$ cat src/rtl/watch_pkg.sv
// Shared encodings and default timing for the watch time-setting controller.
package watch_pkg;

    localparam logic [1:0] MODE_RUN       = 2'd0;
    localparam logic [1:0] MODE_SET_SECS  = 2'd1;
    localparam logic [1:0] MODE_SET_MINS  = 2'd2;
    localparam logic [1:0] MODE_SET_HOURS = 2'd3;

    localparam int DEFAULT_DEBOUNCE_CYCLES = 200;
    localparam int DEFAULT_REPEAT_DELAY    = 5000;
    localparam int DEFAULT_REPEAT_PERIOD   = 2000;
    localparam int DEFAULT_TIMEOUT_CYCLES  = 300000;

    function automatic int max_int(input int a, input int b);
        return (a > b) ? a : b;
    endfunction

endpackage

$ cat src/rtl/button_conditioner.sv
// Synchronizes a raw push-button, debounces it and emits a one-cycle press pulse
// on each accepted 0->1 transition.
module button_conditioner #(
    parameter int DEBOUNCE_CYCLES = 200
) (
    input  logic clk,
    input  logic reset,
    input  logic btn_in,
    output logic level,
    output logic press
);

    localparam int CW = $clog2(DEBOUNCE_CYCLES + 1);
    localparam logic [CW-1:0] CNT_LAST = CW'(DEBOUNCE_CYCLES - 1);

    logic          sync_1;
    logic          sync_2;
    logic [CW-1:0] stable_cnt;

    // The level only follows the synchronized input after it has disagreed for
    // DEBOUNCE_CYCLES consecutive cycles; any agreement restarts the count.
    always_ff @(posedge clk or posedge reset) begin
        if (reset) begin
            sync_1     <= 1'b0;
            sync_2     <= 1'b0;
            level      <= 1'b0;
            press      <= 1'b0;
            stable_cnt <= '0;
        end else begin
            sync_1 <= btn_in;
            sync_2 <= sync_1;
            press  <= 1'b0;
            if (sync_2 != level) begin
                if (stable_cnt >= CNT_LAST) begin
                    level      <= sync_2;
                    press      <= sync_2;
                    stable_cnt <= '0;
                end else begin
                    stable_cnt <= stable_cnt + 1'b1;
                end
            end else begin
                stable_cnt <= '0;
            end
        end
    end

endmodule

$ cat src/rtl/watch_set_controller.sv
// Sequences RUN/SET_SECS/SET_MINS/SET_HOURS from conditioned MODE/ADJUST buttons,
// issues increment pulses with auto-repeat, and gates the 1 Hz advance tick.
module watch_set_controller
    import watch_pkg::*;
#(
    parameter int DEBOUNCE_CYCLES = DEFAULT_DEBOUNCE_CYCLES,
    parameter int REPEAT_DELAY    = DEFAULT_REPEAT_DELAY,
    parameter int REPEAT_PERIOD   = DEFAULT_REPEAT_PERIOD,
    parameter int TIMEOUT_CYCLES  = DEFAULT_TIMEOUT_CYCLES
) (
    input  logic       clk,
    input  logic       reset,
    input  logic       btn_mode_in,
    input  logic       btn_adj_in,
    input  logic       tick_1hz_in,
    output logic [1:0] mode,
    output logic       inc_secs,
    output logic       inc_mins,
    output logic       inc_hours,
    output logic       sec_tick
);

    localparam int RCW = $clog2(max_int(REPEAT_DELAY, REPEAT_PERIOD) + 1);
    localparam int TCW = $clog2(TIMEOUT_CYCLES + 1);
    localparam logic [RCW-1:0] DELAY_LAST   = RCW'(REPEAT_DELAY - 1);
    localparam logic [RCW-1:0] PERIOD_LAST  = RCW'(REPEAT_PERIOD - 1);
    localparam logic [TCW-1:0] TIMEOUT_LAST = TCW'(TIMEOUT_CYCLES - 1);

    logic           mode_press;
    logic           unused_mode_level;
    logic           adj_press;
    logic           adj_level;
    logic [1:0]     state;
    logic           repeat_active;
    logic           repeat_first;
    logic [RCW-1:0] repeat_cnt;
    logic [TCW-1:0] timeout_cnt;
    logic           tick_1;
    logic           tick_2;
    logic           tick_3;
    logic           in_set;
    logic           timeout_hit;
    logic           fire;

    button_conditioner #(.DEBOUNCE_CYCLES(DEBOUNCE_CYCLES)) u_mode_btn (
        .clk    (clk),
        .reset  (reset),
        .btn_in (btn_mode_in),
        .level  (unused_mode_level),
        .press  (mode_press)
    );

    button_conditioner #(.DEBOUNCE_CYCLES(DEBOUNCE_CYCLES)) u_adj_btn (
        .clk    (clk),
        .reset  (reset),
        .btn_in (btn_adj_in),
        .level  (adj_level),
        .press  (adj_press)
    );

    // Priority: MODE press, then ADJUST press, then timeout, then auto-repeat.
    always_comb begin
        in_set      = (state != MODE_RUN);
        timeout_hit = in_set && (timeout_cnt == TIMEOUT_LAST);
        fire        = 1'b0;
        if (!mode_press && in_set) begin
            if (adj_press) begin
                fire = 1'b1;
            end else if (!timeout_hit && repeat_active && adj_level) begin
                fire = (repeat_cnt == (repeat_first ? DELAY_LAST : PERIOD_LAST));
            end
        end
    end

    always_ff @(posedge clk or posedge reset) begin
        if (reset) begin
            state         <= MODE_RUN;
            repeat_active <= 1'b0;
            repeat_first  <= 1'b0;
            repeat_cnt    <= '0;
            timeout_cnt   <= '0;
            inc_secs      <= 1'b0;
            inc_mins      <= 1'b0;
            inc_hours     <= 1'b0;
        end else begin
            inc_secs  <= fire && (state == MODE_SET_SECS);
            inc_mins  <= fire && (state == MODE_SET_MINS);
            inc_hours <= fire && (state == MODE_SET_HOURS);
            if (mode_press) begin
                state         <= state + 2'd1;
                timeout_cnt   <= '0;
                repeat_active <= 1'b0;
            end else if (adj_press && in_set) begin
                repeat_active <= 1'b1;
                repeat_first  <= 1'b1;
                repeat_cnt    <= '0;
                timeout_cnt   <= '0;
            end else if (timeout_hit) begin
                state         <= MODE_RUN;
                timeout_cnt   <= '0;
                repeat_active <= 1'b0;
            end else begin
                timeout_cnt <= in_set ? timeout_cnt + 1'b1 : '0;
                if (repeat_active && adj_level && in_set) begin
                    if (fire) begin
                        repeat_cnt   <= '0;
                        repeat_first <= 1'b0;
                    end else begin
                        repeat_cnt <= repeat_cnt + 1'b1;
                    end
                end else begin
                    repeat_active <= 1'b0;
                end
            end
        end
    end

    // Ticks arriving while seconds are being set are dropped, not held over.
    always_ff @(posedge clk or posedge reset) begin
        if (reset) begin
            tick_1   <= 1'b0;
            tick_2   <= 1'b0;
            tick_3   <= 1'b0;
            sec_tick <= 1'b0;
        end else begin
            tick_1   <= tick_1hz_in;
            tick_2   <= tick_1;
            tick_3   <= tick_2;
            sec_tick <= tick_2 && !tick_3 && (state != MODE_SET_SECS);
        end
    end

    assign mode = state;

endmodule

$ cat config.mk
export PLATFORM = ihp-sg13g2
export DESIGN_NAME = watch_set_controller
export DESIGN_NICKNAME = d
export VERILOG_FILES = /design/src/rtl/watch_pkg.sv /design/src/rtl/button_conditioner.sv /design/src/rtl/watch_set_controller.sv
export SDC_FILE = /design/constraint.sdc
export NUM_CORES = 1
export LEC_CHECK = 0
export BUFFER_PORTS_ARGS = -buffer_cell sg13g2_buf_1
export CELL_PAD_IN_SITES_DETAIL_PLACEMENT = 1
export CELL_PAD_IN_SITES_GLOBAL_PLACEMENT = 2
export CORE_ASPECT_RATIO = 0.8
export CORE_MARGIN = 18
export CORE_UTILIZATION = 40
export CTS_CLUSTER_SIZE = 5
export DETAILED_ROUTE_END_ITERATION = 10
export GPL_TIMING_DRIVEN = 0
export MAX_ROUTING_LAYER = Metal4
export PLACE_DENSITY = 0.81
export SYNTH_ARGS = -nofsm -noshare
export SYNTH_HDL_FRONTEND = slang
export SYNTH_SLANG_ARGS = --single-unit
export TNS_END_PERCENT = 30
$ cat constraint.sdc
create_clock -name clk -period 2 [get_ports clk]
set_input_delay 0.2 -clock clk [delete_from_list [all_inputs] [get_ports clk]]
set_output_delay 0.2 -clock clk [all_outputs]
set_load 0.02 [all_outputs]
Yosys cells after proc, flatten, opt, wreduce, memory -nomap -nowiden:

Cells that the tools add are included.

* register bits: 67
* input port bits: 5
* output and inout bits: 6
* word-level logic and storage cells: 96

* add/sub/neg operators: 5
* order comparisons: 2
* equality and inequality tests: 11
* muxes and demuxes: 31
* bitwise operators: 1
* reduce and logical (&&, ||, !) cells: 24

Operators with widths (count)
* $mux 19: 4
* $mux 13: 5
* $mux 8: 4
* $add 19x1->19 const B: 1
* $eq 19x19->1 const B: 1
* $add 8x1->8 const B: 2
* $ge 8x8->1 const B: 2
* $mux 1: 15
* $add 13x1->13 const B: 1
* $eq 13x13->1: 1
* $logic_and 1x1->1: 12
* $reduce_bool 2->1: 4
* $mux 2: 3
* $ne 2x1->1 const B: 3
* $reduce_and 2->1: 3
* $eq 2x2->1 const B: 2
* $ne 4x3->1 const B: 1
* $reduce_and 4->1: 1
* $logic_not 1->1: 3
* $reduce_and 3->1: 1
* $add 2x1->2 const B: 1
* $eq 2x1->1 const B: 1
* $ne 1x1->1: 2
* $not 1->1: 1

Longest topological paths before layout:

Gate-level depths: netlist of the first run.

* word-level depth: 12
* mapped depth: 8
* mapped depth without buffers: 6

Modules after synthesis:

A second synthesis of the first run with hierarchy kept.

* cell total of the unflattened synthesis: 314
* area, all modules: 5903.5 um^2

Modules (own cells, without submodules)
* watch_set_controller: times used 1, cells an instance 216, area an instance 3969.4 um^2, sequential area each 2106.5 um^2
* button_conditioner: times used 2, cells an instance 49, area an instance 967.1 um^2, sequential area each 587.9 um^2

Worst setup path before layout of the first run:

Ideal clock, no wire load.

* path type: reg-to-reg
* start: register state[1], in the netlist mode[1]
* end: register repeat_cnt[10]
* library setup time: 0.121 ns
* data arrival time: 1.169 ns
* required time: 1.879 ns
* setup slack: 0.711 ns
* cell stages (with the launch flop): 8
* buffers on the path: 1
* clock period less this slack: 1.289 ns
* cell sequence: dfrbpq_1 nor2_2 or4_1 nor4_2 or4_2 a21oi_2 buf_8 nor2_2

* longest elaborated chain between the ends: 12
* elaborated cells on any way between the ends: 18
* classes of those cells: eq/ne (1); mux (7); reduce/logical (10)

Ends and longest elaborated chain
* start, declared: RTL line watch_set_controller.sv:33 `logic [1:0] state;`
* start signal, assigned: RTL line watch_set_controller.sv:90 `state <= state + 2'd1;`
* $reduce_bool 2->1 *: RTL line watch_set_controller.sv:63 `in_set = (state != MODE_RUN);`
* $logic_and 1x1->1: RTL line watch_set_controller.sv:64 `timeout_hit = in_set && (timeout_cnt == TIMEOUT_LAST);`
* $logic_not 1->1: RTL line watch_set_controller.sv:69 `end else if (!timeout_hit && repeat_active && adj_level) begin`
* $logic_and 1x1->1 (2 in a row): RTL line watch_set_controller.sv:69
* $mux 1: RTL line watch_set_controller.sv:69
* $mux 1: RTL line watch_set_controller.sv:67 `if (adj_press) begin`
* $mux 1: RTL line watch_set_controller.sv:66 `if (!mode_press && in_set) begin`
* $mux 13: RTL line watch_set_controller.sv:105 `if (fire) begin`
* $mux 13: RTL line watch_set_controller.sv:104 `if (repeat_active && adj_level && in_set) begin`
* $mux 13: RTL line watch_set_controller.sv:98 `end else if (timeout_hit) begin`
* $mux 13: RTL line watch_set_controller.sv:93 `end else if (adj_press && in_set) begin`
* end signal, assigned: RTL line watch_set_controller.sv:109 `repeat_cnt <= repeat_cnt + 1'b1;`
* end, declared: RTL line watch_set_controller.sv:36 `logic [RCW-1:0] repeat_cnt;`

Every way passes the cells marked *; elsewhere a longest branch is shown, timed or not. The select of a mux whose other input is x is not followed.
A chain may end at the register's enable or synchronous reset.

Worst setup path after layout of the first run:

* start: register repeat_cnt[0]
* end: register repeat_cnt[4]

* longest elaborated chain between the ends: 8
* elaborated cells on any way between the ends: 9
* classes of those cells: add/sub (1); eq/ne (1); mux (7)

Ends and longest elaborated chain (RTL line)
* branches (longest 4 deep; another with $add 13x1->13)
* $mux 13 *: watch_set_controller.sv:105
* $mux 13 *: watch_set_controller.sv:104
* $mux 13 *: watch_set_controller.sv:98
* $mux 13 *: watch_set_controller.sv:93

Every way passes the cells marked *. The select of a mux whose other input is x is not followed.

==> results.json, run 1 <==
{
  "syn_avg_cell_area_um2": 19.3,
  "syn_inst": 289,
  "ys_seq_area_share_pct": 58.8,
  "multi_input_area_um2": 2170,
  "worstPathRequired_ps": 2200,
  "clk_latency_ps": 330,
  "rsz0062_at_grt": "false",
  "fmax_ghz": 0.561,
  "drc": 0,
  "die_area_um2": 23800,
  "io_buffers": 10,
  "drive_gt1_share_pct": 10.9,
  "grt_pass1_wl_mm": 14.9,
  "syn2layout_area_growth_pct": 12.5,
  "clock_skew_ps": 9.92,
  "grt_antenna_before_repair": 0,
  "status": "finished, violations left",
  "die_h_um": 142,
  "seqPwrFrac_pct": 63.6,
  "dpl.hpwl_mm": 6.35,
  "setup_viol": 0,
  "dr_total_vias": 2155,
  "cap_viol_max_count": 0,
  "fillers": 874,
  "slew_headroom_pct": 81.5,
  "drt.antenna.violating_nets": 0,
  "finalPower_mw": 2.88,
  "fin_crit_sh_pct": 89.2,
  "pwr-share-comb_pct": 1.5,
  "ir_drop_mv": 4.90,
  "tightest_slew_ps": 464,
  "drv_slew": 0,
  "placementRows": 27,
  "hp-class": "reg -> reg",
  "initial_utilization_pct": 41.6,
  "cp.arrival_ps": 1990,
  "syn_area_um2": 5580,
  "p_leak_nw": 448,
  "rr_worst_depth": 8,
  "min_period_ps": 1780,
  "pwr-share-clk_pct": 34.9,
  "pre_cts_slack_ps": 194,
  "grt_pass1_vias": 2425,
  "core_area_um2": 13400,
  "clock-sinks": 67,
  "h-tree-depth": 4,
  "violations": "max-fanout violations",
  "root_buffer": "buf_4",
  "tapCellCount": 0,
  "final_nets": 342,
  "cts_max_path_buffers": 2,
  "vias_per_cell": 6.19,
  "path_class": "reg -> reg",
  "drt_iter0_drc": 91,
  "synth_fp_nets": 294,
  "cts_tree": "built",
  "p_sw_uw": 419,
  "gp_congestion": 0.595,
  "antenna_cells": 0,
  "cts_made_buffers": 17,
  "synth.distinct_cells": 31,
  "cp_max_fo": 8,
  "fp.dieW_um": 168,
  "critPathLaunchType": "flop",
  "yosys_warnings": 1,
  "grt_max_degree": 17,
  "synth_seq_cells": 67,
  "path_clk_slew_ps": 30,
  "dr.pass1.iters": 4,
  "grt_overflow": 0,
  "wirelength_mm": 8.85,
  "worstSetupEndpointType": "flop",
  "p_int_mw": 2.46,
  "seq_area_um2": 3280,
  "routedWlPerCell_um": 25.4,
  "grt_use_total_pct": 7.73,
  "hold_viol": 0,
  "hold_depth": 0,
  "switching_share_pct": 14.6,
  "io-pin-count": 11,
  "worst_slack_ps": 217,
  "drv_fanout": 1,
  "p_per_area_nw_per_um2": 458
}
[synthesized netlist by cell type (all sizes together)]
library cell / n / area (µm²)
buf: 6 / 63.5
and3: 7 / 88.9
xnor2: 17 / 247
mux2: 2 / 36.3
nor4: 7 / 98.0
and2: 4 / 36.3
or3: 2 / 25.4
nor2: 53 / 425
nand2b: 3 / 27.2
a21o: 1 / 12.7
nor3: 6 / 68.9
a21oi: 4 / 41.7
nor2b: 8 / 72.6
xor2: 25 / 363
nand2: 18 / 134
o21ai: 11 / 99.8
or2: 3 / 27.2
nand4: 17 / 185
and4: 4 / 58.1
dfrbpq: 67 / 3280
or4: 3 / 45.4
nand3: 9 / 81.6
inv: 12 / 65.3
[through the flow]
step	hold slack, ps	setup TNS (ps)	util [%]	area [µm²]	cells
floorplan	184	0	-	5580	289
global placement	184	-5200	42.1	5660	299
detailed placement	186	0	43.0	5770	315
CTS	195	0	46.8	6290	348
global route	198	0	46.8	6290	348
finish	194	0	46.8	6290	348
[metal layers]
metal / global-route usage [%] / vias up / routed length [µm]
Metal1: - / 1136 / -
Metal2: 13.5 / 1003 / 4690
Metal5: - / - / 0
Metal4: 0 / 0 / 56
Metal3: 9.21 / 16 / 4100
[sequential cells by signal, summed over array words and instances, names as in the netlist, 2 cells and up]
register	count
u_adj_btn.stable_cnt	8
repeat_cnt	13
u_mode_btn.stable_cnt	8
mode	2
timeout_cnt	19
[worst paths after layout]
path                                         from                 to  slack (ps)
worst max-delay path                repeat_cnt[0]      repeat_cnt[4]         220
worst min-delay path            u_mode_btn.sync_1  u_mode_btn.sync_2         190
worst max register to register      repeat_cnt[0]      repeat_cnt[4]         220
worst min register to register  u_mode_btn.sync_1  u_mode_btn.sync_2         190
max in group asynchronous                   reset     timeout_cnt[2]        1090
min in group asynchronous                   reset       repeat_first         220
[power by group through the flow]
stage | clock network, mW | registers [mW] | logic, mW
after CTS | 1.03 | 1.83 | 0.0442
after global routing | 1.09 | 1.83 | 0.0488
after floorplan | 0 | 1.85 | 0.0239
final | 1.01 | 1.83 | 0.0433
after detailed placement | 0 | 1.85 | 0.0407
after global placement | 0 | 1.86 | 0.0330
[cells by family (layout without fill, tap and decap cells)]
kind of cell / count (synthesis) / in the layout / synth area share (%)
AND/OR/NAND/NOR: 144 / 144 / 24.6
multiplexers: 2 / 2 / 0.650
flip-flops: 67 / 67 / 58.8
XOR/XNOR: 42 / 42 / 10.9
buffers and inverters: 18 / 77 / 2.31
AO/OA/AOI/OAI: 16 / 16 / 2.76
[timing repair]
action / in CTS / in global routing
hold buffers: 3 / 0
hold endpoints to repair: 3 / 0
gates resized for setup: 0 / 0
setup buffers: 0 / 0
[worst max-delay path, stage by stage, from the launching register on]
cell	delay, ps
dfrbpq_1	230
and3_1	140
buf_1	140
nand4_1	220
or4_2	300
a21oi_2	190
buf_8	130
buf_1	230
nor2_2	80
[placed cells by master, fill, tap and decap left out, types with 2 or more instances in the layout]
cell type,netlist,layout
nand3_1,9,9
nor3_2,2,2
buf_1,3,29
nor2_1,42,42
buf_8,1,17
nor4_2,2,2
nor4_1,5,5
xnor2_1,17,17
and2_1,4,4
nand2b_1,3,3
or2_1,3,3
a21oi_1,3,3
or4_1,2,2
dlygate4sd3_1,0,3
nand4_1,17,17
nor2_2,11,11
nand2_1,17,17
and4_1,4,4
buf_2,2,2
mux2_1,2,2
inv_1,12,25
nor2b_1,8,8
and3_1,7,7
o21ai_1,11,11
xor2_1,25,25
or3_1,2,2
dfrbpq_1,67,67
nor3_1,4,4
[area by class of cell]
type,instances,area share (%)
Buffer,6,1.01
Sequential cell,67,52.2
Clock buffer,17,6.24
Multi-Input combinational cell,204,34.6
Inverter,12,1.04
Timing Repair Buffer,29,3.78
Clock inverter,13,1.13
Power figures use the tool's default switching activity.
==> run 2: changes to the inputs <==
--- a/config.mk
+++ b/config.mk
@@ -5,9 +5,10 @@
 export SDC_FILE = /design/constraint.sdc
 export NUM_CORES = 1
 export LEC_CHECK = 0
+export ABC_AREA = 1
 export BUFFER_PORTS_ARGS = -buffer_cell sg13g2_buf_1
-export CELL_PAD_IN_SITES_DETAIL_PLACEMENT = 1
-export CELL_PAD_IN_SITES_GLOBAL_PLACEMENT = 2
+export CELL_PAD_IN_SITES_DETAIL_PLACEMENT = 0
+export CELL_PAD_IN_SITES_GLOBAL_PLACEMENT = 1
 export CORE_ASPECT_RATIO = 0.8
 export CORE_MARGIN = 18
 export CORE_UTILIZATION = 40
@@ -15,7 +16,8 @@
 export DETAILED_ROUTE_END_ITERATION = 10
 export GPL_TIMING_DRIVEN = 0
 export MAX_ROUTING_LAYER = Metal4
-export PLACE_DENSITY = 0.81
+export PLACE_DENSITY = 0.74
+export SKIP_CTS_REPAIR_TIMING = 1
 export SYNTH_ARGS = -nofsm -noshare
 export SYNTH_HDL_FRONTEND = slang
 export SYNTH_SLANG_ARGS = --single-unit
==> results.json, run 2 <==
{
  "worst_slack_ps": 416,
  "p_sw_uw": 407,
  "timing.hold.ws_ps": 193,
  "dr.pass1.iters": 4,
  "post-route-util_pct": 45.8,
  "syn_inst": 327,
  "netlist_top_cells_count": "67 x dfrbpq_1, 59 x inv_1, 54 x nor2_1, 43 x nor3_1, 37 x nand2_1",
  "worstSetupEndpointType": "flop",
  "drive_gt1_share_pct": 6.28,
  "layout_commonest_cell": "inv_1",
  "grt_antenna_before_repair": 0,
  "pwr-share-clk_pct": 34.8,
  "cts_max_path_buffers": 2,
  "ys_seq_area_share_pct": 61.4,
  "placementRows": 27,
  "clock-sinks": 67,
  "p_int_mw": 2.46,
  "root_buffer": "buf_4",
  "synth.area.top_cells": "dfrbpq_1 61%, nor2_1 7.3%, nor3_1 7.3%",
  "drt_iter0_drc": 84,
  "metal3_length_mm": 3.50,
  "r2r_slack_ps": 420,
  "tapCellCount": 0,
  "switching_share_pct": 14.2,
  "final_cell_mix": "72 x inv_1, 67 x dfrbpq_1, 54 x nor2_1",
  "final_nets": 376,
  "critPathMostFrequentCell": "nand2_1",
  "syn_area_um2": 5350,
  "clk_latency_ps": 330,
  "rsz0062_at_grt": "false",
  "drc": 0,
  "gp_congestion": 0.590,
  "drv_slew": 0,
  "drt.antenna.violating_nets": 0,
  "ir_drop_mv": 2.92,
  "grt_pass1_wl_mm": 12.7,
  "synth_seq_cells": 67,
  "status": "finished, violations left",
  "vias_per_cell": 5.66,
  "io-pin-count": 11,
  "largest_reg_flops": 19,
  "antenna_cells": 0,
  "syn2layout_area_growth_pct": 12.6,
  "final_cells": 382,
  "slowest_delay_ps": 260,
  "fin_crit_sh_pct": 79.2,
  "cts_tree": "built",
  "synth_top_area_share_pct": 61.4,
  "cap_viol_max_count": 0,
  "slew_headroom_pct": 89.6,
  "regMostFlops": "timeout_cnt",
  "wirelength_mm": 7.58,
  "grt_max_degree": 17,
  "routedWlPerCell_um": 19.9,
  "metal2_length_mm": 3.96,
  "dpl.hpwl_mm": 5.45,
  "core_area_um2": 13100,
  "finalPower_mw": 2.86,
  "violations": "max-fanout violations",
  "critPathLaunchType": "flop",
  "path_clk_slew_ps": 30,
  "stdcell_area_um2": 6020,
  "tightest_slew_ps": 262,
  "io_buffers": 10,
  "fp.dieW_um": 165,
  "h-tree-depth": 4,
  "multi_input_area_um2": 1740,
  "top_regs": "timeout_cnt x19, repeat_cnt x13",
  "fillers": 777,
  "die_area_um2": 23000,
  "pwr-share-comb_pct": 1.4,
  "min_period_ps": 1580,
  "dr_total_vias": 2164,
  "grt_use_total_pct": 6.83,
  "pre_cts_slack_ps": 406,
  "place_area_um2": 5500,
  "worstPathRequired_ps": 2200,
  "wl_metal4_um": 131,
  "yosys_warnings": 1,
  "slowest_stage": "inv_1",
  "hold_viol": 0,
  "yosysMostFrequentCell": "dfrbpq_1",
  "cp_max_fo": 8,
  "drv_fanout": 1,
  "yosysTopAreaCell": "dfrbpq_1",
  "die_h_um": 139,
  "synth.distinct_cells": 21,
  "seq_area_um2": 3280,
  "clock_skew_ps": 3.00,
  "cp.arrival_ps": 1790,
  "grt_overflow": 0,
  "seqPwrFrac_pct": 63.8,
  "p_per_area_nw_per_um2": 476,
  "hp-class": "reg -> reg",
  "crit_chain": "nor2_1 > nor3_1 > nand2_1 > nor3_1 > nand2_1 > nand3_1 > nand2_1 > inv_1 > o21ai_1 > a21oi_1",
  "setup_viol": 0,
  "grt_pass1_vias": 2237,
  "fmax_ghz": 0.631,
  "path_class": "reg -> reg",
  "cts_made_buffers": 17,
  "setup-tns-final_ps": 0,
  "syn_avg_cell_area_um2": 16.3,
  "synthFlopType": "dfrbpq_1",
  "placed_cells": 349,
  "p_leak_nw": 470,
  "initial_utilization_pct": 40.7,
  "synth_fp_nets": 332
}
run 2: logic make-up (layout without fill, tap and decap cells):
family          count (synthesis)  after routing  share of synthesized area, %
xor+xnor                        3              3                         0.815
simple gates                  171            171                          27.0
compound gates                 27             27                          4.82
flops                          67             67                          61.4
buf+inv                        59            114                          6.01
run 2: power groups by stage:
| stage | registers, mW | clock network, mW | logic [mW] |
|---|---|---|---|
| final | 1.83 | 0.997 | 0.0392 |
| after global routing | 1.83 | 1.08 | 0.0450 |
| after CTS | 1.83 | 1.03 | 0.0371 |
| after detailed placement | 1.85 | 0 | 0.0366 |
| after global placement | 1.85 | 0 | 0.0305 |
| after floorplan | 1.85 | 0 | 0.0216 |
run 2: worst paths after layout:
path,startpoint,endpoint,depth (start not counted)
max,mode[0],repeat_cnt[0],10
max in group asynchronous,reset,inc_mins,5
min in group asynchronous,reset,repeat_first,3
max reg2reg,mode[0],repeat_cnt[0],10
min,tick_1,tick_2,0
min reg2reg,tick_1,tick_2,0
run 2: cell type report:
class,instances,area share (%)
multi-input combinational,201,29.0
timing repair buffer,25,3.47
clock buffer,17,6.51
sequential,67,54.6
clock inverter,13,1.18
inverter,59,5.34
run 2: worst max-delay path, delay by kind of cell (launching register included):
| kind | cells | cell delay, ps |
|---|---|---|
| AOI/OAI and AO/OA | 2 | 160 |
| buffers and inverters | 1 | 260 |
| DFF | 1 | 240 |
| and+or+nand+nor | 7 | 800 |
run 2: per-layer routing:
layer   share of wire (%)  vias up  track usage [%]
Metal5                  0        -                -
Metal4                1.7        0                0
Metal3                 46       22             8.66
Metal2                 52      940             11.4
Metal1                  -     1202                -
==> run 3: changes to the inputs <==
--- a/config.mk
+++ b/config.mk
@@ -5,7 +5,7 @@
 export SDC_FILE = /design/constraint.sdc
 export NUM_CORES = 1
 export LEC_CHECK = 0
-export ABC_AREA = 1
+export ABC_AREA = 0
 export BUFFER_PORTS_ARGS = -buffer_cell sg13g2_buf_1
 export CELL_PAD_IN_SITES_DETAIL_PLACEMENT = 0
 export CELL_PAD_IN_SITES_GLOBAL_PLACEMENT = 1
@@ -16,7 +16,7 @@
 export DETAILED_ROUTE_END_ITERATION = 10
 export GPL_TIMING_DRIVEN = 0
 export MAX_ROUTING_LAYER = Metal4
-export PLACE_DENSITY = 0.74
+export PLACE_DENSITY = 0.72
 export SKIP_CTS_REPAIR_TIMING = 1
 export SYNTH_ARGS = -nofsm -noshare
 export SYNTH_HDL_FRONTEND = slang
==> constraint.sdc (replaced) <==
create_clock -name clk -period 1.58 [get_ports clk]
set_input_delay 0.158 -clock clk [delete_from_list [all_inputs] [get_ports clk]]
set_output_delay 0.158 -clock clk [all_outputs]
set_load 0.02 [all_outputs]
==> results.json, run 3 (synthesis gave the netlist of run 1 again) <==
{
  "status": "finished, violations left",
  "violations": "max-fanout violations",
  "dr.pass1.iters": 4,
  "largest_reg_flops": 19,
  "placementRows": 27,
  "initial_utilization_pct": 41.6,
  "die_area_um2": 23800,
  "worstPathRequired_ps": 1800,
  "regMostFlops": "timeout_cnt",
  "grt_use_metal4_pct": 0,
  "layout_commonest_cell": "dfrbpq_1",
  "grt_max_degree": 17,
  "worst_slack_ps": 64.9,
  "p_per_area_nw_per_um2": 576,
  "critPathLaunchType": "flop",
  "final_nets": 349,
  "grt_use_total_pct": 7.09,
  "syn2layout_area_growth_pct": 13.7,
  "gp_congestion": 0.597,
  "tapCellCount": 0,
  "grt_overflow": 0,
  "cp.arrival_ps": 1730,
  "clk_latency_ps": 330,
  "die_h_um": 142,
  "p_leak_nw": 473,
  "final_cell_mix": "66 x dfrbpq_1, 42 x nor2_1, 32 x buf_1",
  "cts_max_path_buffers": 2,
  "min_period_ps": 1520,
  "clock_skew_ps": 4.68,
  "antenna_cells": 0,
  "vias_per_cell": 5.97,
  "ir_drop_mv": 10.5,
  "drt.antenna.violating_nets": 0,
  "grt_pass1_vias": 2240,
  "pre_cts_slack_ps": -149,
  "placed_cells": 315,
  "fp.dieW_um": 168,
  "io-pin-count": 11,
  "cap_viol_max_count": 0,
  "drv_fanout": 1,
  "path_class": "reg -> reg",
  "grt_pass1_wl_mm": 13.5,
  "clock-sinks": 67,
  "fillers": 777,
  "io_buffers": 10,
  "grtUsagemetal3_pct": 8.26,
  "cts_made_buffers": 17,
  "cp_max_fo": 8,
  "drive_gt1_share_pct": 12.1,
  "hp-class": "reg -> reg",
  "slew_headroom_pct": 84.9,
  "dpl.hpwl_mm": 5.54,
  "core_area_um2": 13400,
  "cts_tree": "built",
  "final_cells": 355,
  "worstSetupEndpointType": "flop",
  "drc": 0,
  "post-route-util_pct": 47.3,
  "fmax_ghz": 0.660,
  "fin_crit_sh_pct": 95.9,
  "routedWlPerCell_um": 22.9,
  "root_buffer": "buf_4",
  "path_clk_slew_ps": 30,
  "top_regs": "timeout_cnt x19, repeat_cnt x13",
  "wirelength_mm": 8.15,
  "h-tree-depth": 4,
  "dr_total_vias": 2120,
  "grt_use_metal2_pct": 12.6,
  "timing.hold.ws_ps": 199,
  "setup_viol": 0,
  "tightest_slew_ps": 379,
  "hold_viol": 0,
  "grt_most_used_layer": "Metal2",
  "drv_slew": 0,
  "drt_iter0_drc": 141,
  "grt_antenna_before_repair": 0
}
==> run 3: cell count changes in the layout (fill, tap and decap cells not counted), sizes merged, moves of 4 or more <==
cell / before / now
a21oi: 12 / 4
inv: 72 / 25
buf: 39 / 56
nor3: 46 / 6
and4: 0 / 4
nand2: 39 / 18
and3: 1 / 7
nand4: 5 / 17
xnor2: 3 / 17
xor2: 0 / 25
==> run 3: worst paths after layout <==
kind,from,to,slack (ps),depth (start not counted)
min reg2reg,tick_1,tick_2,200,0
max reg2reg,repeat_cnt[0],repeat_cnt[2],60,9
min in group asynchronous,reset,u_mode_btn.level,330,4
max in group asynchronous,reset,inc_hours,670,6
max,repeat_cnt[0],repeat_cnt[2],60,9
min,tick_1,tick_2,200,0
==> run 3: area by class of cell <==
| class | count | area [µm²] | area share (%) |
|---|---|---|---|
| Multi-Input combinational cell | 204 | 2170 | 34.2 |
| Buffer | 6 | 63.5 | 1.00 |
| Sequential cell | 67 | 3280 | 51.7 |
| Timing Repair Buffer | 36 | 301 | 4.74 |
| Inverter | 12 | 65.3 | 1.03 |
| Clock inverter | 13 | 70.8 | 1.11 |
| Clock buffer | 17 | 392 | 6.17 |
==> run 3: where the power goes <==
part           total [mW]  internal, mW  switching (mW)
Combinational      0.0541        0.0188          0.0352
Sequential           2.32          2.31         0.00861
Clock                1.28         0.787           0.497
==> run 3: per-stage QoR <==
step / TNS [ps] / instance area (µm²) / power, mW
floorplan: 0 / 5580 / 2.37
global placement: -28790 / 5660 / 2.39
detailed placement: -1140 / 5770 / 2.39
CTS: -1380 / 6240 / 3.68
global route: -181 / 6350 / 3.77
finish: 0 / 6350 / 3.66
==> run 3: per-layer routing <==
| metal | part of all wire, % | routed length [µm] |
|---|---|---|
| Metal2 | 52 | 4270 |
| Metal3 | 47 | 3800 |
| Metal4 | 1.0 | 84 |
| Metal5 | 0 | 0 |
==> run 3: critical path, stage by stage (launching register included) <==
cell      delay [ps]
dfrbpq_1         230
and3_1           140
buf_1            130
nand4_1          120
buf_2            120
or4_2            260
a21oi_2          130
buf_8            110
buf_4            120
nor2_2            50
